### src/rtl/dec_lag3_pipe_if.sv
// Request/result bundle for the pitch-lag decoder stage.
// Optional err_count signal is present when PITCH_ERR_COUNT_EN is defined.
interface dec_lag3_pipe_if;
  logic        start;
  logic [15:0] pitch_index;
  logic [15:0] parity_sum;
  logic        bfi;
  logic        subframe;
  logic        done;
  logic [15:0] T0;
  logic [15:0] T0_frac;
  logic        bad_pitch;
`ifdef PITCH_ERR_COUNT_EN
  logic [15:0] err_count;

  modport master (output start, pitch_index, parity_sum, bfi, subframe,
                  input  done, T0, T0_frac, bad_pitch, err_count);
  modport slave  (input  start, pitch_index, parity_sum, bfi, subframe,
                  output done, T0, T0_frac, bad_pitch, err_count);
`else
  modport master (output start, pitch_index, parity_sum, bfi, subframe,
                  input  done, T0, T0_frac, bad_pitch);
  modport slave  (input  start, pitch_index, parity_sum, bfi, subframe,
                  output done, T0, T0_frac, bad_pitch);
`endif
endinterface

### src/rtl/dec_lag3_pipe.sv
// G.729 Dec_lag3 pitch-lag decoder with bad-pitch / erasure concealment.
// Define PITCH_ERR_COUNT_EN to add the saturating parity-error counter err_count.
module dec_lag3_pipe #(
  parameter logic [15:0] PIT_MIN     = 16'd20,
  parameter logic [15:0] PIT_MAX     = 16'd143,
  parameter logic [15:0] OLD_T0_INIT = 16'd60
) (
  input logic            clk,
  input logic            reset,
  dec_lag3_pipe_if.slave bus
);

  localparam logic [2:0] S_IDLE  = 3'd0;
  localparam logic [2:0] S_CALC  = 3'd1;
  localparam logic [2:0] S_LAG   = 3'd2;
  localparam logic [2:0] S_WIN   = 3'd3;
  localparam logic [2:0] S_CLAMP = 3'd4;
  localparam logic [2:0] S_DONE  = 3'd5;

  function automatic logic conceal_f(input logic bfi, input logic sf, input logic par);
    return bfi | (~sf & par);
  endfunction

  logic [2:0]  state_q, state_d;
  logic [7:0]  idx_q, idx_d;
  logic        par_q, par_d, bfi_q, bfi_d, sf_q, sf_d;
  logic        conceal_q, conceal_d;
  logic [15:0] q_q, q_d, t0_q, t0_d, frac_q, frac_d;
  logic [15:0] win_min_q, win_min_d, win_max_q, win_max_d;
  logic [15:0] t0_min_q, t0_min_d, t0_max_q, t0_max_d, old_t0_q, old_t0_d;
  logic        done_q, done_d, bad_q, bad_d;
  logic [15:0] t0_out_q, t0_out_d, frac_out_q, frac_out_d;
  logic [22:0] prod_s;
  logic [15:0] lag_s, i_s, wmin_s;
  logic        unused_s;
`ifdef PITCH_ERR_COUNT_EN
  logic [15:0] err_cnt_q, err_cnt_d;
`endif

  assign unused_s = ^{bus.pitch_index[15:8], bus.parity_sum[15:1], prod_s[22], prod_s[14:0]};

  // Next-state and datapath for the six-step decode sequence.
  always_comb begin
    state_d    = state_q;
    idx_d      = idx_q;
    par_d      = par_q;
    bfi_d      = bfi_q;
    sf_d       = sf_q;
    conceal_d  = conceal_q;
    q_d        = q_q;
    t0_d       = t0_q;
    frac_d     = frac_q;
    win_min_d  = win_min_q;
    win_max_d  = win_max_q;
    t0_min_d   = t0_min_q;
    t0_max_d   = t0_max_q;
    old_t0_d   = old_t0_q;
`ifdef PITCH_ERR_COUNT_EN
    err_cnt_d  = err_cnt_q;
`endif
    // (idx+2)*10923 >> 15 equals floor((idx+2)/3) over the 8-bit index range
    prod_s     = ({15'd0, idx_q} + 23'd2) * 23'd10923;
    lag_s      = q_q + 16'd19;
    i_s        = q_q - 16'd1;
    wmin_s     = ((t0_q - 16'd5) < PIT_MIN) ? PIT_MIN : (t0_q - 16'd5);

    case (state_q)
      S_IDLE: begin
        if (bus.start) begin
          idx_d   = bus.pitch_index[7:0];
          par_d   = bus.parity_sum[0];
          bfi_d   = bus.bfi;
          sf_d    = bus.subframe;
          state_d = S_CALC;
        end else begin
          state_d = S_IDLE;
        end
      end
      S_CALC: begin
        q_d       = {9'd0, prod_s[21:15]};
        conceal_d = conceal_f(bfi_q, sf_q, par_q);
        state_d   = S_LAG;
      end
      S_LAG: begin
        if (conceal_q) begin
          t0_d   = old_t0_q;
          frac_d = 16'd0;
        end else if (!sf_q && (idx_q < 8'd197)) begin
          t0_d   = lag_s;
          frac_d = {8'd0, idx_q} - (lag_s + lag_s + lag_s) + 16'd58;
        end else if (!sf_q) begin
          t0_d   = {8'd0, idx_q} - 16'd112;
          frac_d = 16'd0;
        end else begin
          t0_d   = t0_min_q + i_s;
          frac_d = {8'd0, idx_q} - 16'd2 - (i_s + i_s + i_s);
        end
        state_d = S_WIN;
      end
      S_WIN: begin
        if (!sf_q && !conceal_q) begin
          win_min_d = wmin_s;
          win_max_d = wmin_s + 16'd9;
        end else begin
          win_min_d = win_min_q;
          win_max_d = win_max_q;
        end
        state_d = S_CLAMP;
      end
      S_CLAMP: begin
        if (!sf_q && !conceal_q && (win_max_q > PIT_MAX)) begin
          t0_max_d = PIT_MAX;
          t0_min_d = PIT_MAX - 16'd9;
        end else if (!sf_q && !conceal_q) begin
          t0_max_d = win_max_q;
          t0_min_d = win_min_q;
        end else begin
          t0_max_d = t0_max_q;
          t0_min_d = t0_min_q;
        end
        if (conceal_q) begin
          old_t0_d = (old_t0_q >= PIT_MAX) ? PIT_MAX : (old_t0_q + 16'd1);
        end else begin
          old_t0_d = t0_q;
        end
`ifdef PITCH_ERR_COUNT_EN
        if (conceal_q && !bfi_q && (err_cnt_q != 16'hFFFF)) begin
          err_cnt_d = err_cnt_q + 16'd1;
        end else begin
          err_cnt_d = err_cnt_q;
        end
`endif
        state_d = S_DONE;
      end
      S_DONE: begin
        state_d = S_IDLE;
      end
      default: begin
        state_d = S_IDLE;
      end
    endcase

    done_d     = (state_q == S_DONE);
    t0_out_d   = (state_q == S_DONE) ? t0_q      : t0_out_q;
    frac_out_d = (state_q == S_DONE) ? frac_q    : frac_out_q;
    bad_d      = (state_q == S_DONE) ? conceal_q : bad_q;
  end

  // State, working and result registers.
  always_ff @(posedge clk or negedge reset) begin
    if (!reset) begin
      state_q    <= S_IDLE;
      idx_q      <= 8'd0;
      par_q      <= 1'b0;
      bfi_q      <= 1'b0;
      sf_q       <= 1'b0;
      conceal_q  <= 1'b0;
      q_q        <= 16'd0;
      t0_q       <= 16'd0;
      frac_q     <= 16'd0;
      win_min_q  <= PIT_MIN;
      win_max_q  <= PIT_MIN + 16'd9;
      t0_min_q   <= PIT_MIN;
      t0_max_q   <= PIT_MIN + 16'd9;
      old_t0_q   <= OLD_T0_INIT;
      done_q     <= 1'b0;
      bad_q      <= 1'b0;
      t0_out_q   <= 16'd0;
      frac_out_q <= 16'd0;
    end else begin
      state_q    <= state_d;
      idx_q      <= idx_d;
      par_q      <= par_d;
      bfi_q      <= bfi_d;
      sf_q       <= sf_d;
      conceal_q  <= conceal_d;
      q_q        <= q_d;
      t0_q       <= t0_d;
      frac_q     <= frac_d;
      win_min_q  <= win_min_d;
      win_max_q  <= win_max_d;
      t0_min_q   <= t0_min_d;
      t0_max_q   <= t0_max_d;
      old_t0_q   <= old_t0_d;
      done_q     <= done_d;
      bad_q      <= bad_d;
      t0_out_q   <= t0_out_d;
      frac_out_q <= frac_out_d;
    end
  end

`ifdef PITCH_ERR_COUNT_EN
  // Saturating count of parity-only concealments.
  always_ff @(posedge clk or negedge reset) begin
    if (!reset) begin
      err_cnt_q <= 16'd0;
    end else begin
      err_cnt_q <= err_cnt_d;
    end
  end

  assign bus.err_count = err_cnt_q;
`endif

  assign bus.done      = done_q;
  assign bus.T0        = t0_out_q;
  assign bus.T0_frac   = frac_out_q;
  assign bus.bad_pitch = bad_q;

endmodule

### src/flat_wrapper.sv
// flat-port wrapper written by rule: the top's interface ports become plain ports
module dec_lag3_pipe_flat 
#(
  parameter logic [15:0] PIT_MIN     = 16'd20,
  parameter logic [15:0] PIT_MAX     = 16'd143,
  parameter logic [15:0] OLD_T0_INIT = 16'd60
)
  (clk, reset, bus_start, bus_pitch_index, bus_parity_sum, bus_bfi, bus_subframe, bus_done, bus_T0, bus_T0_frac, bus_bad_pitch);
  dec_lag3_pipe_if bus_i ();
  input logic clk;
  input logic reset;
  input wire logic [$bits(bus_i.start)-1:0] bus_start;
  input wire logic [$bits(bus_i.pitch_index)-1:0] bus_pitch_index;
  input wire logic [$bits(bus_i.parity_sum)-1:0] bus_parity_sum;
  input wire logic [$bits(bus_i.bfi)-1:0] bus_bfi;
  input wire logic [$bits(bus_i.subframe)-1:0] bus_subframe;
  output wire logic [$bits(bus_i.done)-1:0] bus_done;
  output wire logic [$bits(bus_i.T0)-1:0] bus_T0;
  output wire logic [$bits(bus_i.T0_frac)-1:0] bus_T0_frac;
  output wire logic [$bits(bus_i.bad_pitch)-1:0] bus_bad_pitch;
  assign bus_i.start = bus_start;
  assign bus_i.pitch_index = bus_pitch_index;
  assign bus_i.parity_sum = bus_parity_sum;
  assign bus_i.bfi = bus_bfi;
  assign bus_i.subframe = bus_subframe;
  assign bus_done = bus_i.done;
  assign bus_T0 = bus_i.T0;
  assign bus_T0_frac = bus_i.T0_frac;
  assign bus_bad_pitch = bus_i.bad_pitch;
  dec_lag3_pipe #(.PIT_MIN(PIT_MIN), .PIT_MAX(PIT_MAX), .OLD_T0_INIT(OLD_T0_INIT)) u_core (.clk(clk), .reset(reset), .bus(bus_i));
endmodule
### config.mk
export PLATFORM = ihp-sg13g2
export DESIGN_NAME = dec_lag3_pipe_flat
export DESIGN_NICKNAME = d
export VERILOG_FILES = /design/src/rtl/dec_lag3_pipe_if.sv /design/src/rtl/dec_lag3_pipe.sv /design/src/flat_wrapper.sv
export SDC_FILE = /design/constraint.sdc
export NUM_CORES = 1
export LEC_CHECK = 0
export ABC_AREA = 1
export CELL_PAD_IN_SITES_DETAIL_PLACEMENT = 0
export CELL_PAD_IN_SITES_GLOBAL_PLACEMENT = 1
export CORE_MARGIN = 22
export CORE_UTILIZATION = 41
export DETAILED_ROUTE_END_ITERATION = 10
export DONT_BUFFER_PORTS = 1
export GPL_TIMING_DRIVEN = 0
export PLACE_DENSITY = 0.81
export SYNTH_ARGS = -nofsm -noshare
export SYNTH_HDL_FRONTEND = slang
export SYNTH_SLANG_ARGS = --single-unit
### constraint.sdc
create_clock -name clk -period 5.8 [get_ports clk]
set_input_delay 0.58 -clock clk [delete_from_list [all_inputs] [get_ports clk]]
set_output_delay 0.58 -clock clk [all_outputs]
set_load 0.02 [all_outputs]
* Yosys cells after proc, flatten, opt, wreduce, memory -nomap -nowiden
Cells that the tools add are included.
** Storage, ports and cells
- Output and inout port bits :: 34
- Bits of input ports :: 37
- Logic and storage cells :: 69
- Register bits after elaboration :: 152
** Operators by class
- Reductions and logical operators :: 10
- Multiply operators :: 1
- Mux-type cells :: 13
- Magnitude comparators :: 4
- Add/subtract/negate cells :: 16
- Equality and inequality tests :: 5
- Bitwise gates (word level) :: 3
** Operators with widths (count)
- $mux W16 :: 11
- $add A16 B16 Y16 :: 5
- $mul A23 B14 Y22 const B :: 1
- $add A16 B1 Y16 const B :: 1
- $add A16 B4 Y16 const B :: 1
- $add A16 B6 Y16 const B :: 1
- $ge A16 B8 Y1 const B :: 1
- $gt A16 B8 Y1 const B :: 1
- $lt A16 B5 Y1 const B :: 1
- $sub A16 B16 Y16 :: 1
- $sub A16 B3 Y16 const B :: 1
- $sub A8 B16 Y16 :: 1
- $pmux W3 S5 :: 1
- $add A8 B2 Y9 const B :: 1
- $sub A8 B2 Y9 const B :: 1
- $sub A8 B7 Y9 const B :: 1
- $add A7 B5 Y8 const B :: 1
- $lt A8 B8 Y1 const B :: 1
- $sub A7 B1 Y8 const B :: 1
- $eq A3 B2 Y1 const B :: 2
- $eq A3 B3 Y1 const B :: 2
- $reduce_and A2 Y1 :: 3
- $eq A3 B1 Y1 const B :: 1
- $logic_and A1 B1 Y1 :: 3
- other kinds (7) :: 8

* Depth between registers and ports, before layout
Gate-level depths: netlist of run 1.
- Depth after elaboration :: 7
- Depth in mapped cells :: 31
- Depth with buffers taken out :: 29

* Worst setup path before layout of run 1
No wires, ideal clock.
- Path kind :: reg2reg
- Start :: register u_core.idx_q[1]
- End :: register u_core.q_q[5]
- Data required time :: 5680 ps
- Buffers on the path :: 2
- Period minus slack after synthesis :: 2074 ps
- Library setup time :: 120 ps
- Data arrival time :: 1954 ps
- Slack :: 3726 ps
- Stages on the path, launching flop included :: 30
- Cell sequence :: dfrbpq_1 -> buf_8 -> nand2_2 -> nor2_2 -> nand2_2 -> nand2_2 -> nand2_2 -> inv_2 -> nand3_1 -> nand3_1 -> buf_2 -> inv_2 -> a21oi_2 -> inv_2 -> nand2_2 -> nand3_1 -> nand2_2 -> nor2_2 -> inv_2 -> nand2_2 -> nor2_2 -> nand2_2 -> nand2_2 -> nand2_2 -> nand2_2 -> nand2_2 -> nand2_2 -> nand2_1 -> nand3_1 -> nand2_1
** Between the ends
- Word-level cells in the longest chain between the ends :: 2
** RTL lines
- from (decl) :: line dec_lag3_pipe.sv:25 : logic [7:0] idx_q, idx_d;
- from (signal assigned) :: line dec_lag3_pipe.sv:172 : idx_q <= idx_d;
- $add A8 B2 Y9 :: line dec_lag3_pipe.sv:62 : prod_s = ({15'd0, idx_q} + 23'd2) * 23'd10923;
- $mul A23 B14 Y22 :: line dec_lag3_pipe.sv:62
- to (signal assigned) :: line dec_lag3_pipe.sv:177 : q_q <= q_d;
- to (decl) :: line dec_lag3_pipe.sv:28 : logic [15:0] q_q, q_d, t0_q, t0_d, frac_q, frac_d;
No other way between the ends.
A chain may end at the register's enable or synchronous reset.

* Final worst setup path of run 1
- Start :: register u_core.q_q[0]
- End :: register u_core.t0_q[15]
** Between the ends
- Word-level cells in the longest chain between the ends :: 5
** RTL lines
- $sub A7 B1 Y8 :: line dec_lag3_pipe.sv:64 : i_s = q_q - 16'd1;
- $add A16 B16 Y16 :: line dec_lag3_pipe.sv:95 : t0_d = t0_min_q + i_s;
- $mux W16 :: line dec_lag3_pipe.sv:91 : end else if (!sf_q) begin
- $mux W16 :: line dec_lag3_pipe.sv:88 : end else if (!sf_q && (idx_q < 8'd197)) begin
- $mux W16 :: line dec_lag3_pipe.sv:85 : if (conceal_q) begin
- to (signal assigned) :: line dec_lag3_pipe.sv:178 : t0_q <= t0_d;
- to (decl) :: line dec_lag3_pipe.sv:28
No other way between the ends.

==> impl_results.md, run 1 <==
- Most frequent cell after synthesis: inv_1
- Initial core utilization: 41.3%
- Core Rows: 51
- DRC errors left: 0
- Num ports: 71
- CTS H-tree depth: 5
- Root Buffer: buf_8
- Post-synthesis simple-gate area fraction: 24.9%
- WP buf/inv: 7
- First-pass GRT wire length: 50100 um
- Synth Cell Area: 15400 um2
- Dpl cells: 1163
- Resize count post-CTS: 0
- Leading cell types by count after synthesis: inv_1, nand2_1, dfrbpq_1
- Max-fanout violation count: 1
- Final setup TNS: 0 ns
- Vias in the first global route: 7541
- Layout area overhead: 11.5%
- Iteration-0 DRC count of the detailed router: 422
- WL Metal2: 15700 um
- Critical-path top delay cell: buf_1
- Antenna cells: 0
- Clock insertion delay at the later pin of the skew report: 0.37 ns
- GP Congestion: 0.509
- Clock Sinks: 136
- Final setup skew: 0.0136 ns
- Main combinational cell family by area after synthesis: simple AND/OR/NAND/NOR gates
- Relative slew slack: 84.5%
- Post-synthesis mux area share: 0.706%
- Metal3 Wirelength: 15000 um
- Core area: 37300 um2
- Syn nets: 1170
- Crit Path Max Fanout: 8
- Die H: 238 um
- Hpwl dp: 24700 um
- Final #Nets: 1252
- Post-CTS setup buffers: 0
- Clock Pin Slew Worst Setup and Hold Paths: 0.03 ns
- Non-Filler Instances: 1221
- Share of layout cells above drive strength 1: 10.6%
- Worst hold path type: reg -> reg
- Final core utilization: 46.1%
- Cts hold-fix bufs: 0
- Tap cells: 0
- Remaining global-route overflow: 0
- CTS buffer count: 49
- GRT Overall Usage: 7.52%
- Largest net degree at the start of global routing: 137
- Post-synth top area share: 43.2%
- Unrepaired setup endpoints after global routing: no
- XOR/XNOR share of the synthesized area: 7.72%
- Total Wirelength: 31700 um
- DRT Pass-1 Iters: 4
- Worst path required time: 6.05 ns
- Max-slew violations: 0
- Largest cells by area after synthesis: dfrbpq_1, nand2_1, o21ai_1
- Wirelength per Cell: 26.0 um
- DIE AREA: 56600 um2
- Max stage delay on crit path: 0.18 ns
- TritonCTS clock tree: built
- Initial antenna violation count: 0
- Synth Instances: 1133
- Detailed-route via count: 7430
- Final Setup Violations: 0
- Filler cells: 2243
- Via/cell ratio: 6.09
- Worst Tran Pin Value: 0.389 ns
- Mean Syn Cell Area: 13.6 um2
- Final min period: 2.75 ns
- Period utilization: 47.4%
- Complex-gate fraction of the synthesized area: 15.3%
- CTS max path bufs: 3
- Ys Warns: 1
- ANT nets after route: 0
- Crit path DAT: 3.00 ns
- Violated checks: fanout limit
- Die width: 238 um
- Crit Path Category: reg -> reg
- Port bufs: 0
- Synth unique cells: 32
- Synth Flop Type: dfrbpq_1
- Hold Violations, Final: 0
- Yosys reg bits: 136
- Sequential-to-total area share from yosys stat: 43.2%
- CP Launch Type: register
- Metal4 wire len: 966 um
- Crit-path most repeated cell: nand3_1
- Cell family with most CP delay: simple AND/OR/NAND/NOR gates
- Max Freq: 364 MHz
- CP Capture Type: register
- Max-cap violations: 0
- Cell breakdown of the critical path: buf_4 -> buf_1 -> inv_2 -> nand2_2 -> nor2_2 -> nand3_1 -> nor2_1 -> inv_1 -> nor2_1 -> inv_1 -> buf_1 -> buf_1 -> nand2_1 -> nand4_1 -> nand2_1 -> nand3_1 -> nand2_2 -> nand3_1 -> nand2_2 -> nand3_1 -> nand3_1 -> nand3_1 -> a21oi_1
- Outcome: finished, violations left
- Post-synth top area cell: dfrbpq_1
-- state kept, by name, indices dropped and copies added, names as in the netlist --
register              cells
u_core.t0_min_q          16
u_core.conceal_q          1
u_core.bus.bad_pitch      1
u_core.bfi_q              1
u_core.bus.done           1
u_core.idx_q              8
u_core.win_max_q         12
u_core.t0_q              16
u_core.par_q              1
u_core.sf_q               1
u_core.old_t0_q          16
u_core.bus.T0_frac       10
u_core.frac_q            10
u_core.win_min_q         16
u_core.q_q                7
u_core.bus.T0            16
u_core.state_q            3
-- worst reg2reg max path: cells and delay by family, from the launching register on --
family / cells / stage delay [ns]
AOI/OAI and AO/OA: 1 / 0.09
buffers and inverters: 7 / 0.75
DFF: 1 / 0.16
and+or+nand+nor: 15 / 1.62
-- kinds of logic after synthesis --
family,after synthesis
flip-flops,136
buffers and inverters,203
XOR/XNOR,82
AO/OA/AOI/OAI,244
AND/OR/NAND/NOR,462
multiplexers,6
-- through the flow --
stage	hold WS, ns	worst slack, ns	area, um2
final	0.286	3.05	17200
after global routing	0.311	2.69	17200
after CTS	0.288	3.05	17200
after detailed placement	0.279	3.08	15600
after global placement	0.272	3.37	15400
after floorplan	0.267	3.73	15400
-- metal layers --
layer / share of wire [%] / global-route usage (%)
Metal5: 0.13 / 0
Metal4: 3.0 / 0.0230
Metal3: 47 / 12.7
Metal2: 50 / 17.8
-- path summary, 6_finish.rpt --
kind / slack (ns) / cells after the start / end / start
max in group asynchronous: 5.40 / 0 / u_core.t0_q[3] / reset
hold / removal: 0.29 / 2 / u_core.t0_min_q[8] / u_core.win_min_q[8]
hold reg to reg: 0.29 / 2 / u_core.t0_min_q[8] / u_core.win_min_q[8]
setup / recovery: 3.05 / 23 / u_core.t0_q[15] / u_core.q_q[0]
min in group asynchronous: 0.32 / 0 / u_core.old_t0_q[13] / reset
setup reg to reg: 3.05 / 23 / u_core.t0_q[15] / u_core.q_q[0]
-- area by class of cell --
| cell class | count | area (um2) | area share, % |
|---|---|---|---|
| flip-flops and latches | 136 | 6660 | 38.8 |
| plain buffers | 45 | 370 | 2.15 |
| multi-input cells | 794 | 7510 | 43.7 |
| repair buffers | 31 | 225 | 1.31 |
| clock buffers | 49 | 1500 | 8.75 |
| inverters | 158 | 876 | 5.10 |
| clock inverters | 8 | 43.5 | 0.253 |
-- placed cells by master, fill, tap and decap left out, types with 9 or more instances in the layout --
cell      count
xor2_1       25
a22oi_1      20
nor2_2        9
buf_8        34
a21o_1       18
a21oi_1      87
o21ai_1     110
buf_1        66
dfrbpq_1    136
nand2_1     147
xnor2_1      57
nand3_1      54
inv_1       157
buf_16       16
nand2b_1     12
nor2_1      135
inv_2         9
nand2_2      43
nor2b_1      10
nor3_1       27
Power of run 1 is left out: the tool's default activity adds up to more than one toggle a clock period on the data nets, which glitch-free logic cannot reach.
==> run 2, diff against run 1 <==
Settings changed: PLACE_DENSITY 0.81 to 0.84.
Clock period 5.8 ns to 2.4 ns, I/O delays scaled along.
==> run 2 against run 1 <==
  * The run ends with hold timing, fanout limit unresolved
  * Clock skew shrank 0.00064 ns
  * Via count increased by 3.4%
  * Sequential cell count unchanged
  * Routed wire length grew 1.1%
  * Critical path depth grew 1
  * Worst setup slack worse by 3.0 ns
  * Utilization up 2.6 points
  * Count of clock-buffer cells in the layout did not move
  * Critical path type unchanged
==> impl_results.md, run 2 (synthesis gave the netlist of run 1 again) <==
- Outcome: finished, violations left
- Violated checks: hold timing, fanout limit
- Final setup skew: 0.0130 ns
- Final core utilization: 48.7%
- GP Congestion: 0.512
- Tap cells: 0
- DRC errors left: 0
- Wirelength per Cell: 24.6 um
- Root Buffer: buf_8
- Remaining global-route overflow: 0
- Total Wirelength: 32000 um
- Clock Pin Slew Worst Setup and Hold Paths: 0.02 ns
- CTS buffer count: 49
- Max stage delay on crit path: 0.18 ns
- Largest net degree at the start of global routing: 137
- Relative slew slack: 82.9%
- Clock Sinks: 136
- WP buf/inv: 6
- Via/cell ratio: 5.90
- Worst Tran Pin Value: 0.429 ns
- Core area: 37300 um2
- Crit Path Max Fanout: 7
- CTS H-tree depth: 5
- DRT Pass-1 Iters: 5
- Final #Nets: 1333
- Hpwl dp: 24200 um
- Max Freq: 422 MHz
- Final Setup Violations: 0
- Crit-path most repeated cell: nand3_1
- Layout area overhead: 17.8%
- Num ports: 71
- Worst path required time: 2.64 ns
- Clock insertion delay at the later pin of the skew report: 0.37 ns
- Crit path DAT: 2.61 ns
- Period utilization: 98.7%
- Core Rows: 51
- Commonest cells after routing, fill and taps aside: inv_1, dfrbpq_1, nand2_1
- Port bufs: 0
- Initial antenna violation count: 0
- TritonCTS clock tree: built
- CP Launch Type: register
- Cell family with most CP delay: simple AND/OR/NAND/NOR gates
- Die width: 238 um
- ANT nets after route: 0
- First-pass GRT wire length: 48400 um
- Unrepaired setup endpoints after global routing: yes
- Cell breakdown of the critical path: buf_8 -> buf_16 -> inv_8 -> nand2_2 -> nor2_2 -> nand3_1 -> buf_2 -> xnor2_1 -> inv_2 -> nor2_2 -> nor2_2 -> nand3_1 -> nand2_2 -> nand4_1 -> nand2_2 -> nand3_1 -> nand2_2 -> nand3_1 -> buf_1 -> nand3_1 -> nand2_1 -> nand2_1 -> nand3_1 -> a21oi_1
- Worst hold path type: in -> async
- GRT Overall Usage: 7.23%
- Crit Path Category: reg -> reg
- Share of layout cells above drive strength 1: 15.0%
- Antenna cells: 0
- Iteration-0 DRC count of the detailed router: 410
- Vias in the first global route: 7513
- Final min period: 2.37 ns
- CP Capture Type: register
- Max-fanout violation count: 1
- Critical-path top delay cell: dfrbpq_1
- Hold_ws: -0.0151 ns
- Max-cap violations: 0
- Die H: 238 um
- CTS max path bufs: 3
- Max-slew violations: 0
- DIE AREA: 56600 um2
- Hold Violations, Final: 25
- Initial core utilization: 41.3%
- Commonest non-fill, non-tap cell in the layout: inv_1
- Detailed-route via count: 7685
==> run 2: cell types whose count changed in the layout (fill, tap and decap cells not counted), moves of 8 or more <==
cell           change
dlygate4sd3_1     +10
nor2_1            -22
buf_2              +8
nand2_1           -17
nor2_2            +22
buf_1             +60
nand2_2           +17
==> run 2: worst paths after layout <==
check | start | endpoint | slack [ns] | cells after the start
worst min register to register | u_core.win_min_q[13] | u_core.t0_min_q[13] | 0.29 | 2
worst min-delay path | reset | u_core.old_t0_q[13] | -0.02 | 0
worst max register to register | u_core.q_q[0] | u_core.t0_q[15] | 0.03 | 24
min in group clk | bus_pitch_index[4] | u_core.idx_q[4] | 0.01 | 2
max in group asynchronous | reset | u_core.q_q[4] | 2.35 | 0
worst max-delay path | u_core.q_q[0] | u_core.t0_q[15] | 0.03 | 24
==> run 2: layout make-up <==
class,instances,area [um2]
flip-flops and latches,136,6670
inverters,158,902
fillers,2194,19100
clock buffers,49,1500
plain buffers,45,381
repair buffers,112,969
multi-input cells,794,7690
clock inverters,8,43.5
==> run 2: through the flow <==
| step | setup TNS, ns | setup WS [ns] | std cells | cell area (um2) |
|---|---|---|---|---|
| after floorplan | 0 | 0.326 | 1133 | 15400 |
| after global placement | -0.00394 | -0.00394 | 1133 | 15400 |
| after detailed placement | -0.937 | -0.281 | 1163 | 15600 |
| after CTS | -0.00638 | -0.00638 | 1237 | 17400 |
| after global routing | -1.01 | -0.131 | 1302 | 18200 |
| final | 0 | 0.0324 | 1302 | 18200 |
==> run 2: what timing repair did <==
item                       in CTS  in global routing
hold buffers                   10                  0
gates resized for setup        13                 59
setup buffers                   7                 64
hold endpoints to repair       10                  0
cloned                          0                  0
pin swaps                       9                 47
setup endpoints to repair       8                 24
==> run 2: routing by layer <==
metal	routed length, um	track usage, %	vias up
Metal1	-	-	4108
Metal2	16400	16.9	3428
Metal3	14700	12.4	147
Metal4	823	0.0383	2
Metal5	27	0	-
Power of run 2 is left out for the same reason.
==> run 3, diff against run 2 <==
Settings changed: CORE_UTILIZATION 41 to 45, MAX_ROUTING_LAYER from default to Metal4, PLACE_DENSITY 0.84 to 0.9, TNS_END_PERCENT from default to 50.
==> run 3 against run 2 <==
  * The run ends with hold timing, fanout limit, setup timing unresolved
  * Worst hold slack worse by 0.0032 ns
  * Global-route usage grew 3.8 points
  * Clock skew is 0.0032 ns higher
  * Worst setup slack worse by 0.070 ns
  * Utilization increased by 6.3 points
  * Count of clock-buffer cells in the layout stayed put
  * Cell count rose by 3.0%
  * Via count grew 5.1%
  * Non-clock buffer count up 39
  * First-iteration DRC count is 2.9% higher
  * Critical path depth increased by 4
  * Fmax is 2.9% lower
==> impl_results.md, run 3 (synthesis gave the netlist of run 1 again) <==
- Critical-path top delay cell: o21ai_1
- First-pass GRT wire length: 48400 um
- Unrepaired setup endpoints after global routing: yes
- Total Wirelength: 33000 um
- Crit Path Category: reg -> reg
- CTS max path bufs: 3
- Die H: 229 um
- CTS H-tree depth: 5
- Remaining global-route overflow: 0
- Max-cap violations: 0
- Worst Tran Pin Value: 0.474 ns
- Final core utilization: 55.0%
- CTS buffer count: 49
- ANT nets after route: 0
- Antenna cells: 0
- DRT Pass-1 Iters: 4
- GP Congestion: 0.617
- Outcome: finished, violations left
- Crit Path Max Fanout: 7
- Period utilization: 102%
- Non-Filler Instances: 1341
- DRC errors left: 0
- DIE AREA: 52500 um2
- CP Launch Type: register
- Worst path required time: 2.63 ns
- Hold_ws: -0.0183 ns
- Commonest non-fill, non-tap cell in the layout: buf_1
- Worst Setup SP: u_core.q_q[0]
- Core Rows: 48
- Tap cells: 0
- Final #Nets: 1372
- Root Buffer: buf_8
- Largest net degree at the start of global routing: 137
- Layout area overhead: 19.7%
- Relative slew slack: 81.1%
- Share of layout cells above drive strength 1: 14.4%
- Max-fanout violation count: 1
- Reg2reg start: u_core.q_q[0]
- Detailed-route via count: 8075
- Max stage delay on crit path: 0.20 ns
- Filler cells: 1853
- Wirelength per Cell: 24.6 um
- Max-slew violations: 0
- Via/cell ratio: 6.02
- Max Freq: 410 MHz
- Hpwl dp: 23900 um
- Commonest cells after routing, fill and taps aside: buf_1, inv_1, dfrbpq_1
- Clock Pin Slew Worst Setup and Hold Paths: 0.03 ns
- Die width: 229 um
- Core area: 33500 um2
- Multi-input gate area: 7690 um2
- Worst hold path type: in -> async
- Worst setup margin: -0.0380 ns
- Crit path DAT: 2.67 ns
- Final setup skew: 0.0162 ns
- Hold Violations, Final: 18
- Final Setup Violations: 1
- Dpl cells: 1163
- Initial antenna violation count: 0
- Final min period: 2.44 ns
- TritonCTS clock tree: built
- Clock Sinks: 136
- Crit-path most repeated cell: buf_1
- Port bufs: 0
- Vias in the first global route: 7528
- Num ports: 71
- Clock insertion delay at the later pin of the skew report: 0.37 ns
- Violated checks: hold timing, fanout limit, setup timing
- CP Capture Type: register
- Iteration-0 DRC count of the detailed router: 422
- Register area: 6670 um2
- GRT Overall Usage: 11.0%
- Initial core utilization: 46.0%
- Pre-CTS setup slack: -0.297 ns
## run 3: final cells by class
| cell class | instances | area share (%) |
|---|---|---|
| clock buffer | 49 | 8.15 |
| timing repair buffer | 151 | 6.86 |
| multi-input combinational | 794 | 41.7 |
| clock inverter | 8 | 0.236 |
| inverter | 158 | 4.90 |
| buffer | 45 | 2.06 |
| sequential | 136 | 36.1 |
## run 3: worst paths after layout
path | to | slack, ns | cells after the start
hold / removal | u_core.old_t0_q[11] | -0.02 | 0
hold reg to reg | u_core.t0_min_q[4] | 0.29 | 2
setup / recovery | u_core.t0_q[3] | -0.04 | 28
min in group clk | u_core.idx_q[4] | 0.01 | 2
max in group asynchronous | u_core.bus.T0[10] | 1.96 | 1
setup reg to reg | u_core.t0_q[3] | -0.04 | 28
## run 3: worst max-delay path: cells and delay by family, from the launching register on
kind / cells / cell delay [ns]
AO/OA/AOI/OAI: 3 / 0.36
buffers and inverters: 21 / 1.45
flip-flops: 1 / 0.18
AND/OR/NAND/NOR: 4 / 0.29
## run 3: per-layer routing
layer	vias to the layer above	routed length (um)	track usage (%)
Metal1	4168	-	-
Metal2	3673	17000	19.2
Metal3	234	14700	13.2
Metal4	0	1380	0
Metal5	-	0	-
## run 3: what timing repair did
item                       in CTS  in global routing
setup endpoints to repair      10                 22
setup buffers                  10                100
cloned                          0                  0
pin swaps                       8                 54
resized for setup              12                 59
hold buffers                    9                  2
hold endpoints to repair        9                  4
## run 3: through the flow
step | setup TNS, ns | hold slack (ns) | area, um2
2_1_floorplan | 0 | 0.267 | 15400
3_3_place_gp | 0 | 0.274 | 15400
3_5_place_dp | -1.08 | 0.284 | 15600
4_1_cts | 0 | 0.00224 | 17400
5_1_grt | -1.23 | 0.0113 | 18500
6_report | -0.0380 | -0.0183 | 18500
Power of run 3 is left out for the same reason.
